## src/rtl/mul_table_gen.sv

```systemverilog
`timescale 1ns/1ps
// mul_table_gen
// Walks every operand pair {a, b} in order. Each product is formed by a
// W-step shift-add multiplier and then streamed out on a valid/ready write
// port that feeds the table memory.
//
// Ports
//   clk      in   system clock, rising edge
//   rst_n    in   asynchronous active-low reset
//   start    in   level, sampled only in IDLE; launches a full table pass
//   wr_ready in   memory accepts the presented write this cycle
//   we       out  write valid (WRITE state only)
//   waddr    out  {a, b}, a in the upper W bits; holds outside WRITE
//   wdata    out  a*b; holds outside WRITE
//   busy     out  high in every state except IDLE
//   done     out  one-cycle pulse after the last entry is accepted
module mul_table_gen #(
    parameter int W = 4
) (
    input  logic          clk,
    input  logic          rst_n,
    input  logic          start,
    input  logic          wr_ready,
    output logic          we,
    output logic [2*W-1:0] waddr,
    output logic [2*W-1:0] wdata,
    output logic          busy,
    output logic          done
);
    localparam int AW = 2 * W;
    localparam int CW = (W > 1) ? $clog2(W) : 1;

    typedef enum logic [2:0] {
        S_IDLE,
        S_LOAD,
        S_MUL,
        S_WRITE,
        S_DONE
    } state_t;

    state_t          r_state;
    logic [AW-1:0]   r_idx;
    logic [AW-1:0]   r_acc;
    logic [AW-1:0]   r_mcand;
    logic [W-1:0]    r_mplier;
    logic [CW-1:0]   r_cnt;
    logic [AW-1:0]   r_waddr;
    logic [AW-1:0]   r_wdata;
    logic [AW-1:0]   w_acc_nxt;

    // Partial-product add for the current multiplier bit.
    assign w_acc_nxt = r_mplier[0] ? (r_acc + r_mcand) : r_acc;

    always_ff @(posedge clk or negedge rst_n) begin
        if (!rst_n) begin
            r_state  <= S_IDLE;
            r_idx    <= '0;
            r_acc    <= '0;
            r_mcand  <= '0;
            r_mplier <= '0;
            r_cnt    <= '0;
            r_waddr  <= '0;
            r_wdata  <= '0;
        end else begin
            case (r_state)
                S_IDLE: begin
                    if (start) begin
                        r_idx   <= '0;
                        r_state <= S_LOAD;
                    end
                end
                S_LOAD: begin
                    r_acc    <= '0;
                    r_mcand  <= {{W{1'b0}}, r_idx[AW-1:W]};
                    r_mplier <= r_idx[W-1:0];
                    r_cnt    <= '0;
                    r_state  <= S_MUL;
                end
                S_MUL: begin
                    r_acc    <= w_acc_nxt;
                    r_mcand  <= r_mcand << 1;
                    r_mplier <= r_mplier >> 1;
                    r_cnt    <= r_cnt + CW'(1);
                    // Last step: latch the write beat from the final sum so the
                    // output registers are ready the cycle WRITE is entered.
                    if (r_cnt == CW'(W - 1)) begin
                        r_waddr <= r_idx;
                        r_wdata <= w_acc_nxt;
                        r_state <= S_WRITE;
                    end
                end
                S_WRITE: begin
                    if (wr_ready) begin
                        if (r_idx == {AW{1'b1}}) begin
                            r_state <= S_DONE;
                        end else begin
                            r_idx   <= r_idx + AW'(1);
                            r_state <= S_LOAD;
                        end
                    end
                end
                S_DONE: r_state <= S_IDLE;
                default: r_state <= S_IDLE;
            endcase
        end
    end

    // Outputs come straight from state/registers; no input-to-output path.
    assign we    = (r_state == S_WRITE);
    assign waddr = r_waddr;
    assign wdata = r_wdata;
    assign busy  = (r_state != S_IDLE);
    assign done  = (r_state == S_DONE);

endmodule
```

## config.mk

```make
export PLATFORM = asap7
export DESIGN_NAME = mul_table_gen
export DESIGN_NICKNAME = d
export VERILOG_FILES = /design/src/rtl/mul_table_gen.sv
export SDC_FILE = /design/constraint.sdc
export NUM_CORES = 1
export LEC_CHECK = 0
export ABC_AREA = 1
export BUFFER_PORTS_ARGS = -buffer_cell BUFx4_ASAP7_75t_R
export CAP_MARGIN = 10
export CORE_MARGIN = 2
export CORE_UTILIZATION = 60
export CORNER = BC
export CTS_CLUSTER_SIZE = 12
export DETAILED_ROUTE_END_ITERATION = 7
export GPL_TIMING_DRIVEN = 0
export PLACE_DENSITY = 0.92
export RECOVER_POWER = 50
export SLEW_MARGIN = 20
export SYNTH_ARGS = -nofsm -noshare
export SYNTH_HDL_FRONTEND = slang
export SYNTH_SLANG_ARGS = --single-unit
```

## constraint.sdc

```tcl
# times in ps, capacitances in fF
create_clock -name clk -period 270 [get_ports clk]
set_clock_uncertainty 5 [all_clocks]
set_input_delay 0 -clock clk [delete_from_list [all_inputs] [get_ports clk]]
set_output_delay 0 -clock clk [all_outputs]
set_load 1 [all_outputs]
```

# == After elaboration in Yosys (flattened, before gate mapping) ==
# Cells that the tools add are included.
# word_totals
elab_cells,42
register_bits,49
output_inout_bits,19
inputBits,4
# op_classes
n_reduce_logical,7
n_addsub,3
n_eq_ne,10
n_mux,14
# op_table
cell,n
8-bit one-hot mux with 2 select lines,3
8-bit two-way mux,4
3-bit two-way mux,4
3-bit one-hot mux with 4 select lines,1
8-bit by 1-bit adder with 8-bit output (second input constant),1
8-bit adder,1
8-bit equality test (second input constant),1
2-bit != test (second input constant),4
4-bit one-hot mux with 2 select lines,1
3-bit by 2-bit equality test with 1-bit output (second input constant),2
2-bit one-hot mux with 2 select lines,1
4-bit AND reduction,1
2-bit nonzero test,2
3-bit by 1-bit equality test with 1-bit output (second input constant),1
3-bit equality test (second input constant),1
3-bit logical NOT,1
3-bit AND reduction,1
3-bit nonzero test,1
2-bit by 1-bit adder with 2-bit output (second input constant),1
2-bit equality test (second input constant),1
2-bit AND reduction,1

# == Logic depth before layout (Yosys ltp) ==
# depth
ltp_word,4
depth_mapped,10
ltp_nobuf,9

# == Worst setup path after synthesis ==
# No wires, ideal clock.
# synth_path
path_kind,register -> register
startpoint,register r_idx[0]
endpoint,register r_idx[6]
period_less_slack_ps,199.6
arrival_ps,179.5
path_slack_ps,70.4
required_ps,249.9
setup_ps,15.1
stages_incl_launch_ff,9
path_cell_list,DFFASRHQNx1 NOR2x2 NAND3x2 NOR3x2 NAND3x2 NAND2x1 AOI21x1 NAND2x1 NAND2x1
# synth_via
elab_chain_cells,4
elab_cells_between_ends,7
# synth_rtl
item,line,rtl
start: declaration,42,logic [AW-1:0] r_idx;
start signal: assignment,97,r_idx <= r_idx + AW'(1);
8-bit by 1-bit adder with 8-bit output,97,
8-bit two-way mux,94,if (r_idx == {AW{1'b1}}) begin
8-bit two-way mux,93,if (wr_ready) begin
8-bit one-hot mux with 2 select lines,65,case (r_state)
# Parallel ways exist; a longest one is shown, timed or not. The select of a mux whose other input is x is not followed.
# A chain may end at the register's enable or synchronous reset.

# == Worst setup path in the final report ==
# layout_path
startpoint,register r_idx[0]
endpoint,register r_idx[7]
# The elaborated chain is that of the path after synthesis.

==> impl_metrics.toml <==
[timing]
setup_slack_ps = 46.3
tightest_slew_ps = 177
min_period_over_period_pct = 82.8
whs_ps = -3.17
timing.final.setup_violations = 0
hold_viol = 2
slew_viol_final = 0
slew_headroom_pct = 44.7
max_freq_mhz = 4470
period_needed_ps = 224
timing.setup.tns_ps = 0
rsz0062_at_grt = "false"

[yosys]
yosysTopAreaCellShare_pct = 40.4
async_reset_ff_share_pct = 100
synth_area_um2 = 46.0
synth_cell_types = 31
synthCells = 349
ys_ff_latch = 49
syn_avg_cell_area_um2 = 0.132
synth_largest_area_cell = "DFFASRHQNx1"
netlist_top_cells_area = "DFFASRHQNx1 (40%), NAND2x1 (7.2%), NOR2x1 (7.0%)"
synth_top_flop_cell = "DFFASRHQNx1"
synth-warning-count = 1
yosysSeqAreaShare_pct = 40.4

[critical_path]
r2r_end = "r_idx[7]"
required_ps = 294
endpoint_kind = "register"
r2r_cells = 8
r2r_slack_ps = 46
critical_path.max_fanout = 8
worstSetupPathType = "register to register"
worst_setup_path_start_kind = "register"
r2r-start = "r_idx[0]"
arrival_ps = 248

[detailed_routing]
vias_per_cell = 6.25
m4_length_um = 56
drt_pass1_iterations = 2
route.m3.wl_um = 425
ant_nets = 0
routedWlPerCell_um = 1.58
totalWireLength_um = 778
m2Wirelength_um = 279
drtIter0Drc = 56
vias = 3082
drc = 0

[final_layout]
syn2layout_area_growth_pct = 16.2
fin_cells = 493
drive_gt1_share_pct = 23.9
final_util_pct = 73.5
antenna_cells = 0
layout_common_cells = "INVx1 (58), DFFASRHQNx1 (49), TIEHIx1 (49)"
final_nets = 435
fin_area_um2 = 53.5
final_common_cell = "INVx1"

[floorplan]
die-area_um2 = 163
ios = 23
start_util_pct = 63.3
coreArea_um2 = 72.8
rows = 31
die_y_um = 12.8
dieWidth_um = 12.8

[cts]
cts_sinks = 49
root_buffer = "BUFx2"
clk_pin_slew_ps = 34
clk_latency_ps = 43
cts_resized = 0
tritoncts = "done"
postCtsHoldBufs = 4
cts_setup_buffers = 0
htree_levels = 2
cts_buffer_depth = 2
cts_buffers = 5

[worst_hold_path]
min_path_type = "input pin to asynchronous set/reset pin"

[global_route]
grt_overflow = 0
grt_pass1_wl_um = 1320
grtUsageTotal_pct = 6.03
grt_pass1_vias = 2908
grt_max_degree = 50

[power_and_ir_drop]
leakagePower_nw = 26.9
fin_total_pwr_mw = 1.34
p_per_area_nw_per_um2 = 25000
vdd_ir_drop_max_uv = 7470

[placed_design]
dpl_cell_area_um2 = 52.2
hpwlAfterDp_um = 609
gp_congestion = 0.557
place_ws_ps = 55.0
numPortBuffers = 22
dp_cells = 481

[job]
drv_cap = 0

[outcome]
violations = "negative hold slack"
outcome = "finished, violations left"
-- registers in the layout (all words and copies together), names as in the netlist --
signal and cells:
r_mplier 4, r_state 3, waddr 8, wdata 8, r_mcand 8, r_acc 8
r_idx 8, r_cnt 2
-- critical path, stage by stage, from the launching register on --
cell and delay [ps]:
DFFASRHQNx1 61, NOR2x2 21, NAND3x2 20, NOR3x2 19, NAND3x2 15, NAND2x1 10, AOI21x1 32, NAND2x1 13
NAND2x1 10
-- cells in the mapped netlist, drive strengths merged, types with 4 or more instances --
cell type and number:
BUF 15, NAND3 5, INV 63, NOR2 38
AO21 31, AND2 10, OR2 4, OAI22 6
OA21 14, NAND2 39, DFFASRHQN 49, AOI21 17
XOR2 11, OAI21 17, XNOR2 4, AND3 17
-- how the worst max path moves through the flow --
stage / from / end / depth (start not counted)
2_1_floorplan: r_idx[0] / r_idx[6] / 8
3_3_place_gp: r_idx[0] / r_idx[3] / 8
3_5_place_dp: r_idx[0] / r_idx[1] / 8
4_1_cts: r_idx[0] / r_idx[7] / 8
5_1_grt: r_idx[0] / r_idx[7] / 8
6_report: r_idx[0] / r_idx[7] / 8
-- final cells by class --
class | instances | area [µm²]
tie | 49 | 2.14
sequential | 49 | 18.6
tap | 62 | 1.81
multi-input combinational | 221 | 23.3
inverter | 63 | 2.97
buffer | 15 | 1.18
fill | 369 | 19.3
clock inverter | 2 | 0.394
timing repair buffer | 26 | 2.54
clock buffer | 6 | 0.598
-- logic make-up after synthesis --
logic type | after synthesis | synth area share (%)
AND/OR/NAND/NOR | 115 | 23.9
AO/OA/AOI/OAI | 90 | 20.9
flip-flops | 49 | 40.4
other | 1 | 0.0950
buffers and inverters | 78 | 9.03
XOR/XNOR | 15 | 5.23
adder cells (fa/ha/maj) | 1 | 0.443
-- report_power, final --
| group | internal [mW] | switching (mW) |
|---|---|---|
| Combinational | 0.352 | 0.457 |
| Sequential | 0.314 | 0.0645 |
| Clock | 0.0569 | 0.0929 |
-- metal layers --
layer	track usage [%]	vias up	part of all wire, %
M1	-	1204	-
M2	12.5	1721	36
M3	13.6	133	55
M4	1.30	24	7.2
M5	1.61	0	2.2
M6	0	0	0
M7	0	-	0
(Power assumes the default switching activity.)
